File: config.mk
export PLATFORM = ihp-sg13g2
export DESIGN_NAME = itlb_refill_ctrl
export DESIGN_NICKNAME = d
export VERILOG_FILES = /design/src/rtl/itlb_refill_ctrl.sv
export SDC_FILE = /design/constraint.sdc
export NUM_CORES = 1
export LEC_CHECK = 0
export BUFFER_PORTS_ARGS = -buffer_cell sg13g2_buf_2
export CORE_MARGIN = 24
export CORE_UTILIZATION = 34
export DETAILED_ROUTE_END_ITERATION = 8
export GPL_TIMING_DRIVEN = 1
export SKIP_LAST_GASP = 1
export SYNTH_ARGS = -nofsm -noshare
export SYNTH_HDL_FRONTEND = slang
export SYNTH_SLANG_ARGS = --single-unit
File: constraint.sdc
create_clock -name clk_i -period 1.45 [get_ports clk_i]
set_input_delay 0.29 -clock clk_i [delete_from_list [all_inputs] [get_ports clk_i]]
set_output_delay 0.29 -clock clk_i [all_outputs]
set_load 0.01 [all_outputs]
File: src/rtl/itlb_refill_ctrl.sv
// ITLB miss handler: captures a missing VPN/ASID, runs one page-table walk, then fills a victim.
// Define ITLB_REFILL_INVALID_FIRST_EN to prefer never-filled entries over the round-robin pointer.
module itlb_refill_ctrl #(
   parameter int unsigned ENTRIES = 8,
   parameter int unsigned VPN_WD  = 20,
   parameter int unsigned ASID_W  = 9
) (
   input  logic                clk_i,
   input  logic                rst_i,
   input  logic                tlb_flush_i,
   input  logic                lookup_valid_i,
   input  logic [VPN_WD-1:0]   lookup_vpn_i,
   input  logic [ASID_W-1:0]   lookup_asid_i,
   input  logic [ENTRIES-1:0]  hit_vec_i,
   output logic                ptw_req_valid_o,
   input  logic                ptw_req_ready_i,
   output logic [VPN_WD-1:0]   ptw_req_vpn_o,
   output logic [ASID_W-1:0]   ptw_req_asid_o,
   input  logic                ptw_resp_valid_i,
   input  logic                ptw_resp_g_i,
   input  logic                ptw_resp_fault_i,
   output logic [ENTRIES-1:0]  fill_en_o,
   output logic [VPN_WD-1:0]   fill_vpn_o,
   output logic [ASID_W-1:0]   fill_asid_o,
   output logic                fill_g_o,
   output logic                busy_o,
   output logic                fault_o
);

   localparam int unsigned PTR_W = $clog2(ENTRIES);

   typedef enum logic [1:0] {StIdle, StReq, StWait, StFill} state_e;

   state_e               state_q, state_d;
   logic [VPN_WD-1:0]    vpn_q, vpn_d;
   logic [ASID_W-1:0]    asid_q, asid_d;
   logic                 g_q, g_d;
   logic [PTR_W-1:0]     ptr_q, ptr_d;
   logic [ENTRIES-1:0]   valid_q, valid_d;
   logic                 drop_q, drop_d;
   logic                 fault_q, fault_d;
   logic [PTR_W-1:0]     victim;

`ifdef ITLB_REFILL_INVALID_FIRST_EN
   // Descending scan so the lowest invalid index wins; falls back to the pointer when all valid.
   always_comb begin
      victim = ptr_q;
      for (int i = ENTRIES - 1; i >= 0; i--) begin
         if (!valid_q[i]) victim = PTR_W'(i);
      end
   end
`else
   assign victim = ptr_q;
`endif

   always_comb begin
      state_d         = state_q;
      vpn_d           = vpn_q;
      asid_d          = asid_q;
      g_d             = g_q;
      ptr_d           = ptr_q;
      valid_d         = valid_q;
      drop_d          = drop_q;
      fault_d         = 1'b0;
      ptw_req_valid_o = 1'b0;
      fill_en_o       = '0;

      unique case (state_q)
         StIdle: begin
            if (lookup_valid_i && (hit_vec_i == '0) && !tlb_flush_i) begin
               state_d = StReq;
               vpn_d   = lookup_vpn_i;
               asid_d  = lookup_asid_i;
            end
         end
         StReq: begin
            // A flush withdraws the request in the same cycle so the walker never accepts it.
            if (tlb_flush_i) begin
               state_d = StIdle;
            end else begin
               ptw_req_valid_o = 1'b1;
               if (ptw_req_ready_i) state_d = StWait;
            end
         end
         StWait: begin
            if (tlb_flush_i) drop_d = 1'b1;
            if (ptw_resp_valid_i) begin
               drop_d = 1'b0;
               if (drop_q || tlb_flush_i) begin
                  state_d = StIdle;
               end else if (ptw_resp_fault_i) begin
                  fault_d = 1'b1;
                  state_d = StIdle;
               end else begin
                  g_d     = ptw_resp_g_i;
                  state_d = StFill;
               end
            end
         end
         StFill: begin
            state_d = StIdle;
            if (!tlb_flush_i) begin
               fill_en_o       = ENTRIES'(1) << victim;
               valid_d[victim] = 1'b1;
               ptr_d           = victim + PTR_W'(1);
            end
         end
         default: state_d = StIdle;
      endcase

      if (tlb_flush_i) valid_d = '0;
   end

   always_ff @(posedge clk_i or posedge rst_i) begin
      if (rst_i) begin
         state_q <= StIdle;
         vpn_q   <= '0;
         asid_q  <= '0;
         g_q     <= 1'b0;
         ptr_q   <= '0;
         valid_q <= '0;
         drop_q  <= 1'b0;
         fault_q <= 1'b0;
      end else begin
         state_q <= state_d;
         vpn_q   <= vpn_d;
         asid_q  <= asid_d;
         g_q     <= g_d;
         ptr_q   <= ptr_d;
         valid_q <= valid_d;
         drop_q  <= drop_d;
         fault_q <= fault_d;
      end
   end

   assign ptw_req_vpn_o  = vpn_q;
   assign ptw_req_asid_o = asid_q;
   assign fill_vpn_o     = vpn_q;
   assign fill_asid_o    = asid_q;
   assign fill_g_o       = g_q;
   assign busy_o         = (state_q != StIdle);
   assign fault_o        = fault_q;

endmodule

* Word level (Yosys, flattened, before mapping) *
Index checks and enable logic that the tools add are counted.

storage, ports and cells
  register bits after elaboration = 37
  bits of input ports = 45
  output and inout port bits = 70
  logic and storage cells = 48

cells by class
  $add $sub $neg = 1
  equal/unequal tests = 6
  shift operators = 1
  mux-type cells = 17
  bitwise logic cells = 3
  reductions and logical operators = 13

operators with widths
  cell                                                                number
  8-bit 2-to-1 mux                                                    2
  2-bit 2-to-1 mux                                                    6
  8-bit zero test                                                     1
  1-bit 2-to-1 mux                                                    8
  2-bit case mux with 4 select lines                                  1
  1-bit by 3-bit << shifter with 8-bit output (first input constant)  1
  2-bit AND reduction                                                 3
  2-bit == test (second input constant)                               2
  2-bit inequality test (second input constant)                       2
  4-bit AND reduction                                                 1
  2-bit nonzero test                                                  2
  3-bit by 1-bit adder with 3-bit output (second input constant)      1
  3-bit inequality test (second input constant)                       1
  1-bit inverter                                                      3
  3-bit AND reduction                                                 1
  2-bit by 1-bit == test with 1-bit output (second input constant)    1
  1-bit logical AND                                                   2
  2-bit zero test                                                     1
  1-bit zero test                                                     1
  1-bit logical OR                                                    1

* Logic depth before layout (Yosys ltp) *
Gate-level depths: netlist of run 1.

  word-level depth = 5
  gate-level depth with buffers = 6
  depth with buffers taken out = 3

* Worst setup path before layout of run 1 *
OpenSTA, ideal clock, no wires.

  path type = input-to-output
  start = input port tlb_flush_i
  end = output port fill_en_o[0]
  arrival = 0.732 ns
  path slack = 0.428 ns
  cell stages on the path = 3
  buffers on the path = 0
  path through = nor2b_1 nand2_1 nor4_1

on the way
  cells in the longest elaborated chain, start to end = 2

ends and longest elaborated chain
  what              RTL line  text
  start, declared   10        input logic tlb_flush_i,
  8-bit 2-to-1 mux  102       if (!tlb_flush_i) begin
  8-bit 2-to-1 mux  68        unique case (state_q)
  end, declared     22        output logic [ENTRIES-1:0] fill_en_o,

No other way between the ends.

* Worst setup path after layout of run 1 *
  start = register state_q[0]
  end = output port fill_en_o[3]

on the way
  cells in the longest elaborated chain, start to end = 2

ends and longest elaborated chain
  what                    RTL line  text
  start, declared         34        state_e state_q, state_d;
  start signal, assigned  116       state_q <= StIdle;
  start signal, assigned  125       state_q <= state_d;
  2-bit == test           68
  8-bit 2-to-1 mux        68

No other way between the ends.

==> results of run 1 <==
==> registers in the layout, summed over array words and instances (netlist names) <==
signal	count
ptr_q	3
state_q	2
drop_q	1
fill_asid_o	9
fault_o	1
fill_vpn_o	20
fill_g_o	1
==> synthesized netlist by cell type (2+ instances only) <==
cell / instances
a21oi_1: 2
buf_1: 29
buf_8: 4
dfrbpq_1: 37
inv_1: 5
mux2_1: 30
nand2_1: 2
nand3_1: 2
nand4_1: 2
nor2_1: 4
nor2b_1: 3
nor3_1: 3
nor4_1: 6
o21ai_1: 2
xnor2_1: 3
==> cell type report <==
class / instances / area, um^2 / area share (%)
Timing Repair Buffer: 127 / 1160 / 28.4
Clock buffer: 9 / 131 / 3.21
Multi-Input combinational cell: 65 / 925 / 22.7
Clock inverter: 3 / 16.3 / 0.401
Inverter: 5 / 27.2 / 0.669
Sequential cell: 37 / 1810 / 44.5
==> per-layer routing <==
metal | wire length [um] | part of all wire, % | vias to the layer above | track usage, %
Metal1 | - | - | 693 | -
Metal2 | 3640 | 47 | 561 | 10.9
Metal3 | 4070 | 53 | 0 | 9.55
Metal4 | 0 | 0 | 0 | 0
Metal5 | 0 | 0 | - | 0
==> timing repair <==
action	CTS	global route
gates resized for setup	1	2
hold buffers	0	0
endpoints found under the hold margin	0	0
endpoints found under the setup margin	1	3
==> power breakdown <==
part	total, mW	switching [mW]	internal, mW
sequential	1.42	0.0105	1.41
combinational	0.119	0.0515	0.0678
clock	0.466	0.232	0.233
==> cell families after synthesis <==
| logic type | count (synthesis) | synth area share [%] |
|---|---|---|
| AOI/OAI and AO/OA | 4 | 1.18 |
| xor gates and xnor gates | 3 | 1.42 |
| buffers and inverters | 39 | 11.3 |
| DFF | 37 | 59.1 |
| muxes | 30 | 17.8 |
| and+or+nand+nor | 28 | 9.23 |
==> how the worst min path moves through the flow <==
stage | start | to | cells after the start
2_1_floorplan | drop_q | fault_o | 1
4_1_cts | ptw_resp_valid_i | drop_q | 2
3_5_place_dp | drop_q | fault_o | 1
3_3_place_gp | drop_q | fault_o | 1
6_report | ptw_resp_valid_i | drop_q | 2
5_1_grt | ptw_resp_valid_i | drop_q | 2
==> through the flow <==
stage	instances	instance area, um^2	TNS, ns	setup WS [ns]	hold WS (ns)
after floorplan	141	3070	0	0.309	0.264
after global placement	234	3900	0	0.166	0.291
after detailed placement	234	3900	0	0.143	0.297
after CTS	246	4060	0	0.0531	0.204
after global routing	246	4070	-0.00555	-0.00555	0.193
final	246	4070	0	0.0784	0.212
==> impl_metrics.env, run 1 <==
export IMPL_dp_final_hpwl_um=6540
export IMPL_yosysTopAreaCell="dfrbpq_1"
export IMPL_initial_core_util_pct=35.7
export IMPL_cp_num_buf_inv=1
export IMPL_die_h_um=143
export IMPL_path_cells="nor2b_2 -> nand4_1 -> nor2_1 -> buf_2"
export IMPL_cp_depth=4
export IMPL_yosysSeqAreaShare_pct=59.1
export IMPL_avgSynthCellArea_um2=21.7
export IMPL_taps=0
export IMPL_gp_congestion=0.594
export IMPL_wire_per_inst_um=31.3
export IMPL_crit_path_max_incr_delay_ns=0.25
export IMPL_slew_limit_headroom_pct=91.6
export IMPL_fill_cells=499
export IMPL_rrSetupSlack_ns=0.33
export IMPL_first_iter_violations=53
export IMPL_grt_pass1_wl_um=10600
export IMPL_finalCritPeriodShare_pct=94.6
export IMPL_yosys_warnings=1
export IMPL_drive_gt1_share_pct=53.7
export IMPL_p_leak_nw=311
export IMPL_crit_path_start_kind="flop"
export IMPL_worstPathArrival_ns=1.08
export IMPL_layout_common_cells="buf_2 (117), dfrbpq_1 (37), mux2_1 (30), buf_4 (10)"
export IMPL_numCtsBuffers=9
export IMPL_synth_area_um2=3070
export IMPL_cts_root_buf="buf_4"
export IMPL_grt_total_usage_pct=5.09
export IMPL_die_area_um2=20400
export IMPL_antenna_found_initial=0
export IMPL_vias_per_cell=5.10
export IMPL_rr_endpoint="fill_vpn_o[12]"
export IMPL_worstSetupStartpoint="state_q[0]"
export IMPL_crit_family="simple AND/OR/NAND/NOR gates"
export IMPL_cts_reportedPaths_clkPinSlew_ns=0.04
export IMPL_layout_nets=290
export IMPL_cts_tree="built"
export IMPL_crit_slowest_cell="dfrbpq_1"
export IMPL_maxCapViolCount=0
export IMPL_fp_row_count=24
export IMPL_n_antenna_cell=0
export IMPL_grt_pass1_vias=1420
export IMPL_status="completed"
export IMPL_worstSetupPathType="reg2out"
export IMPL_vdd_drop_max_uv=2330
export IMPL_rr_worst_depth=5
export IMPL_hold_viol_final=0
export IMPL_cp_max_fo=6
export IMPL_synth_cell_type_count=22
export IMPL_required_ns=1.16
export IMPL_vias=1254
export IMPL_die_x_um=143
export IMPL_r2r_start="state_q[1]"
export IMPL_finalClockSkew_ns=0.00332
export IMPL_grt_start_max_net_pins=9
export IMPL_cts_sinks=37
export IMPL_core_um2=8580
export IMPL_cts_setup_buffers=0
export IMPL_endpoint_kind="output pin"
export IMPL_cts_max_level=3
export IMPL_grt_setup_unrepaired="yes"
export IMPL_synth_seq_cells=37
export IMPL_postRouteWirelength_um=7710
export IMPL_grt_overflow=0
export IMPL_cp_endpoint="fill_en_o[3]"
export IMPL_period_minus_slack_ns=1.37
export IMPL_final_util_pct=47.4
export IMPL_slew_viol_final=0
export IMPL_finalSetupViolations=0
export IMPL_fmax_ghz=0.729
export IMPL_drv_fanout=0
export IMPL_ios=115
export IMPL_final_common_cell="buf_2"
export IMPL_synth_nets=186
export IMPL_drt_pass1_iter_count=3
export IMPL_ys_flop_type="dfrbpq_1"
export IMPL_syn_inst=141
export IMPL_clockBufferDepth=2
export IMPL_worst_pin_slew_ns=0.210
export IMPL_min_path_type="in2reg"
export IMPL_p_per_area_nw_per_um2=492
export IMPL_drc=0
export IMPL_power_mw=2.00
export IMPL_port_buffers=114
export IMPL_yosysTopAreaCellShare_pct=59.1
export IMPL_antenna_left=0
export IMPL_synth_area_top_cells="dfrbpq_1 (59%), mux2_1 (18%), buf_1 (6.9%)"
export IMPL_area_growth_pct=32.7
export IMPL_clkLatencyLatePin_ns=0.23
(Power assumes the default switching activity.)
==> run 2: changes to the inputs <==
--- a/config.mk
+++ b/config.mk
@@ -6,10 +6,12 @@
 export NUM_CORES = 1
 export LEC_CHECK = 0
 export BUFFER_PORTS_ARGS = -buffer_cell sg13g2_buf_2
+export CAP_MARGIN = 10
 export CORE_MARGIN = 24
 export CORE_UTILIZATION = 34
 export DETAILED_ROUTE_END_ITERATION = 8
 export GPL_TIMING_DRIVEN = 1
+export MAX_ROUTING_LAYER = Metal4
 export SKIP_LAST_GASP = 1
 export SYNTH_ARGS = -nofsm -noshare
 export SYNTH_HDL_FRONTEND = slang
==> run 2 against run 1 <==
Critical path type unchanged. Sequential share of layout area unchanged. Clock power about the same. Final cell count unchanged. Flip-flop and latch count unchanged. Count of clock-buffer cells in the layout unchanged. Routed wire length about the same. Utilization unchanged. Sequential power about the same. Highest routed layer unchanged.
==> impl_metrics.env, run 2 (same netlist as run 1, synthesis figures left out) <==
export IMPL_power_mw=2.00
export IMPL_slew_viol_final=0
export IMPL_drive_gt1_share_pct=53.7
export IMPL_r2r_start="state_q[1]"
export IMPL_n_antenna_cell=0
export IMPL_antenna_found_initial=0
export IMPL_p_per_area_nw_per_um2=492
export IMPL_fill_cells=499
export IMPL_wire_per_inst_um=31.3
export IMPL_gp_congestion=0.746
export IMPL_vias_per_cell=5.07
export IMPL_grt_pass1_vias=1420
export IMPL_rrSetupSlack_ns=0.33
export IMPL_grt_pass1_wl_um=10700
export IMPL_hold_slack_ns=0.215
export IMPL_worstPathArrival_ns=1.07
export IMPL_die_area_um2=20400
export IMPL_largest_register_ffs=20
export IMPL_busiest_layer="Metal2"
export IMPL_final_common_cell="buf_2"
export IMPL_metal3_usage_pct=9.64
export IMPL_rr_worst_depth=5
export IMPL_grt_start_max_net_pins=9
export IMPL_drc=0
export IMPL_min_path_type="in2reg"
export IMPL_slew_limit_headroom_pct=91.7
export IMPL_post_dp_cell_area_um2=3900
export IMPL_postCtsHoldBufs=0
export IMPL_vdd_drop_max_uv=2350
export IMPL_worstSetupPathType="reg2out"
export IMPL_finalClockSkew_ns=0.00282
export IMPL_gr_usage_metal4_pct=0
export IMPL_ios=115
export IMPL_grt_use_metal2_pct=10.7
export IMPL_maxCapViolCount=0
export IMPL_fin_area_um2=4070
export IMPL_fmax_ghz=0.735
export IMPL_cts_root_buf="buf_4"
export IMPL_whs_path_depth=2
export IMPL_crit_path_start_kind="flop"
export IMPL_die_x_um=143
export IMPL_dp_final_hpwl_um=6540
export IMPL_endpoint_kind="output pin"
export IMPL_rr_endpoint="fill_vpn_o[12]"
export IMPL_layout_nets=290
export IMPL_antenna_left=0
export IMPL_port_buffers=114
export IMPL_first_iter_violations=52
export IMPL_fp_row_count=24
export IMPL_clkLatencyLatePin_ns=0.22
export IMPL_die_h_um=143
export IMPL_clockBufferDepth=2
export IMPL_cts_max_level=3
export IMPL_worst_pin_slew_ns=0.208
export IMPL_period_minus_slack_ns=1.36
export IMPL_cts_setup_buffers=0
export IMPL_min_delay_start="ptw_resp_valid_i"
export IMPL_min_to="drop_q"
export IMPL_vias=1247
export IMPL_drv_fanout=0
export IMPL_initial_core_util_pct=35.7
export IMPL_cp_max_fo=6
export IMPL_cts_sinks=37
export IMPL_finalCritPeriodShare_pct=93.9
export IMPL_postRouteWirelength_um=7710
export IMPL_numCtsBuffers=9
export IMPL_finalSetupViolations=0
export IMPL_grt_total_usage_pct=7.06
export IMPL_taps=0
export IMPL_p_leak_nw=311
export IMPL_cts_reportedPaths_clkPinSlew_ns=0.04
export IMPL_cts_tree="built"
export IMPL_area_growth_pct=32.7
export IMPL_status="completed"
export IMPL_drt_pass1_iter_count=3
export IMPL_layout_common_cells="buf_2 (117), dfrbpq_1 (37), mux2_1 (30), buf_4 (10)"
export IMPL_required_ns=1.16
export IMPL_grt_overflow=0
export IMPL_hold_viol_final=0
export IMPL_core_um2=8580
[run 2: stage by stage]
| stage | setup TNS, ns | std cells | setup WS (ns) | utilization, % |
|---|---|---|---|---|
| finish | 0 | 246 | 0.0886 | 47.4 |
| global route | -0.000273 | 246 | -0.000273 | 47.4 |
| CTS | 0 | 246 | 0.0531 | 47.3 |
| detailed placement | 0 | 234 | 0.143 | 45.5 |
| global placement | 0 | 234 | 0.166 | 45.5 |
| floorplan | 0 | 141 | 0.309 | - |
[run 2: area by class of cell]
cell class                 instances  area (um^2)  area share [%]
clock buffer                       9          131            3.21
inverter                           5         27.2           0.669
clock inverter                     3         16.3           0.401
multi-input combinational         65          925            22.7
sequential                        37         1810            44.5
timing repair buffer             127         1160            28.4
[run 2: how the worst max path moves through the flow]
| stage | start | endpoint | cells past startpoint |
|---|---|---|---|
| finish | state_q[0] | fill_en_o[3] | 4 |
| global route | state_q[0] | fill_en_o[3] | 4 |
| CTS | state_q[0] | fill_en_o[2] | 4 |
| detailed placement | tlb_flush_i | fill_en_o[2] | 5 |
| global placement | tlb_flush_i | fill_vpn_o[10] | 6 |
| floorplan | rst_i | drop_q | 1 |
[run 2: timing repair]
action / 4_1_cts / 5_1_grt
pin swaps: 0 / 0
gates resized for setup: 1 / 2
hold endpoints to repair: 0 / 0
endpoints found under the setup margin: 1 / 2
[run 2: where the power goes]
part | switching [mW] | total (mW) | internal, mW
Sequential | 0.0104 | 1.42 | 1.41
Combinational | 0.0514 | 0.119 | 0.0678
Clock | 0.230 | 0.464 | 0.233
[run 2: routing by layer]
layer | vias up | wire [um]
Metal2 | 556 | 3640
Metal3 | 0 | 4070
Metal4 | 0 | 0
Metal5 | - | 0
Metal1 | 691 | -
[run 2: worst max-delay path, cell delays in order, from the launching register on]
cell and delay, ns:
dfrbpq_1 0.25, nor2b_2 0.18, nand4_1 0.21, nor2_1 0.10, buf_2 0.11
==> run 3: changes to the inputs <==
--- a/config.mk
+++ b/config.mk
@@ -7,6 +7,7 @@
 export LEC_CHECK = 0
 export BUFFER_PORTS_ARGS = -buffer_cell sg13g2_buf_2
 export CAP_MARGIN = 10
+export CORE_ASPECT_RATIO = 1.25
 export CORE_MARGIN = 24
 export CORE_UTILIZATION = 34
 export DETAILED_ROUTE_END_ITERATION = 8
==> run 3 against run 2 <==
Via count is 2.4% higher. Worst hold slack worse by 0.012 ns. Sequential share of layout area fell by 0.094 points. Critical path depth unchanged. Final cell count is 1.2% higher. Maximum frequency increased by 3.8%. Setup slack improved by 0.050 ns. Clock skew grew 0.0031 ns. Flip-flop and latch count did not move. Largest power group unchanged. Highest routed layer is now Metal4.
==> impl_metrics.env, run 3 (same netlist as run 1, synthesis figures left out) <==
export IMPL_status="completed"
export IMPL_grt_start_max_net_pins=9
export IMPL_final_util_pct=47.3
export IMPL_final_common_cell="buf_2"
export IMPL_dp_final_hpwl_um=6360
export IMPL_fill_cells=508
export IMPL_antenna_left=0
export IMPL_slew_limit_headroom_pct=91.2
export IMPL_drt_pass1_iter_count=4
export IMPL_path_cells="nor2b_2 -> nand4_1 -> nor2_1 -> buf_2"
export IMPL_grt_total_usage_pct=7.10
export IMPL_layout_nets=293
export IMPL_crit_family="simple AND/OR/NAND/NOR gates"
export IMPL_rrSetupSlack_ns=0.33
export IMPL_core_um2=8620
export IMPL_worstSetupPathType="reg2out"
export IMPL_cts_reportedPaths_clkPinSlew_ns=0.04
export IMPL_cts_sinks=37
export IMPL_setup_tns_ns=0
export IMPL_required_ns=1.16
export IMPL_cts_max_level=3
export IMPL_drv_fanout=0
export IMPL_grt_overflow=0
export IMPL_gp_congestion=0.755
export IMPL_vdd_drop_max_uv=3050
export IMPL_clkLatencyLatePin_ns=0.23
export IMPL_ios=115
export IMPL_fp_row_count=27
export IMPL_vias_per_cell=5.13
export IMPL_finalClockSkew_ns=0.00588
export IMPL_cts_root_buf="buf_4"
export IMPL_die_h_um=154
export IMPL_crit_slowest_cell="dfrbpq_2"
export IMPL_p_per_area_nw_per_um2=490
export IMPL_slew_viol_final=0
export IMPL_die_x_um=133
export IMPL_crit_path_start_kind="flop"
export IMPL_finalSetupViolations=0
export IMPL_port_buffers=114
export IMPL_whs_path_depth=2
export IMPL_endpoint_kind="output pin"
export IMPL_worst_pin_slew_ns=0.221
export IMPL_n_antenna_cell=0
export IMPL_drc=0
export IMPL_worstPathArrival_ns=1.02
export IMPL_maxCapViolCount=0
export IMPL_largest_register_ffs=20
export IMPL_grt_pass1_vias=1490
export IMPL_die_area_um2=20500
export IMPL_rr_endpoint="fill_vpn_o[13]"
export IMPL_power_mw=2.00
export IMPL_layout_common_cells="buf_2 (117), dfrbpq_1 (36), mux2_1 (30), buf_1 (11), buf_4 (10)"
export IMPL_wire_per_inst_um=29.9
export IMPL_fmax_ghz=0.763
export IMPL_grt_setup_unrepaired="no"
export IMPL_r2r_start="state_q[1]"
export IMPL_clockBufferDepth=2
export IMPL_min_to="drop_q"
export IMPL_vias=1277
export IMPL_hold_viol_final=0
export IMPL_cts_tree="built"
export IMPL_rr_worst_depth=5
export IMPL_cp_num_buf_inv=1
export IMPL_min_delay_start="ptw_resp_valid_i"
export IMPL_cp_max_fo=6
export IMPL_antenna_found_initial=0
export IMPL_area_growth_pct=33.1
export IMPL_first_iter_violations=58
export IMPL_fin_area_um2=4080
export IMPL_postCtsHoldBufs=0
export IMPL_initial_core_util_pct=35.6
export IMPL_crit_path_max_incr_delay_ns=0.22
export IMPL_postRouteWirelength_um=7440
export IMPL_p_leak_nw=311
export IMPL_numCtsBuffers=9
export IMPL_post_dp_cell_area_um2=3920
export IMPL_finalCritPeriodShare_pct=90.4
export IMPL_min_path_type="in2reg"
export IMPL_period_minus_slack_ns=1.31
export IMPL_grt_pass1_wl_um=10800
export IMPL_drive_gt1_share_pct=53.0
export IMPL_taps=0
[run 3: cell types whose count changed in the layout (fill, tap and decap cells not counted), sizes merged]
cell and delta:
buf +3
[run 3: timing repair]
action / 4_1_cts / 5_1_grt
setup endpoints to repair: 0 / 8
setup buffers: 0 / 1
hold endpoints to repair: 0 / 0
gates resized for setup: 0 / 3
[run 3: worst max path at each step]
stage                                 to  slack, ns        start  depth (start not counted)
final                       fill_en_o[3]       0.14   state_q[0]                          4
after CTS                   fill_en_o[3]       0.04   state_q[0]                          4
after floorplan                   drop_q       0.31        rst_i                          1
after global routing        fill_en_o[1]       0.03   state_q[0]                          4
after global placement     fill_vpn_o[8]       0.16  tlb_flush_i                          6
after detailed placement  fill_vpn_o[17]       0.15  tlb_flush_i                          6
[run 3: metrics by stage]
step | hold WS (ns) | worst slack [ns] | cells
after floorplan | 0.264 | 0.309 | 141
after global placement | 0.300 | 0.159 | 236
after detailed placement | 0.312 | 0.153 | 236
after CTS | 0.195 | 0.0388 | 248
after global routing | 0.178 | 0.0337 | 249
final | 0.203 | 0.139 | 249
[run 3: layout make-up]
type / count / area [um^2] / share of cell area (%)
clock inverters: 3 / 16.3 / 0.400
multi-input cells: 65 / 914 / 22.4
repair buffers: 130 / 1180 / 28.9
clock buffers: 9 / 131 / 3.20
inverters: 5 / 27.2 / 0.667
flip-flops and latches: 37 / 1810 / 44.4
[run 3: per-layer routing]
metal   share of wire, %  vias up  global-route usage (%)  routed length [um]
Metal4              0.12        0                       0                   9
Metal3                54        2                    9.72                4040
Metal2                46      571                    10.8                3390
Metal1                 -      704                       -                   -
Metal5                 0        -                       -                   0
[run 3: where the power goes]
group / internal [mW] / switching (mW)
combinational: 0.0691 / 0.0510
clock: 0.233 / 0.227
sequential: 1.41 / 0.00986
total: 1.71 / 0.288
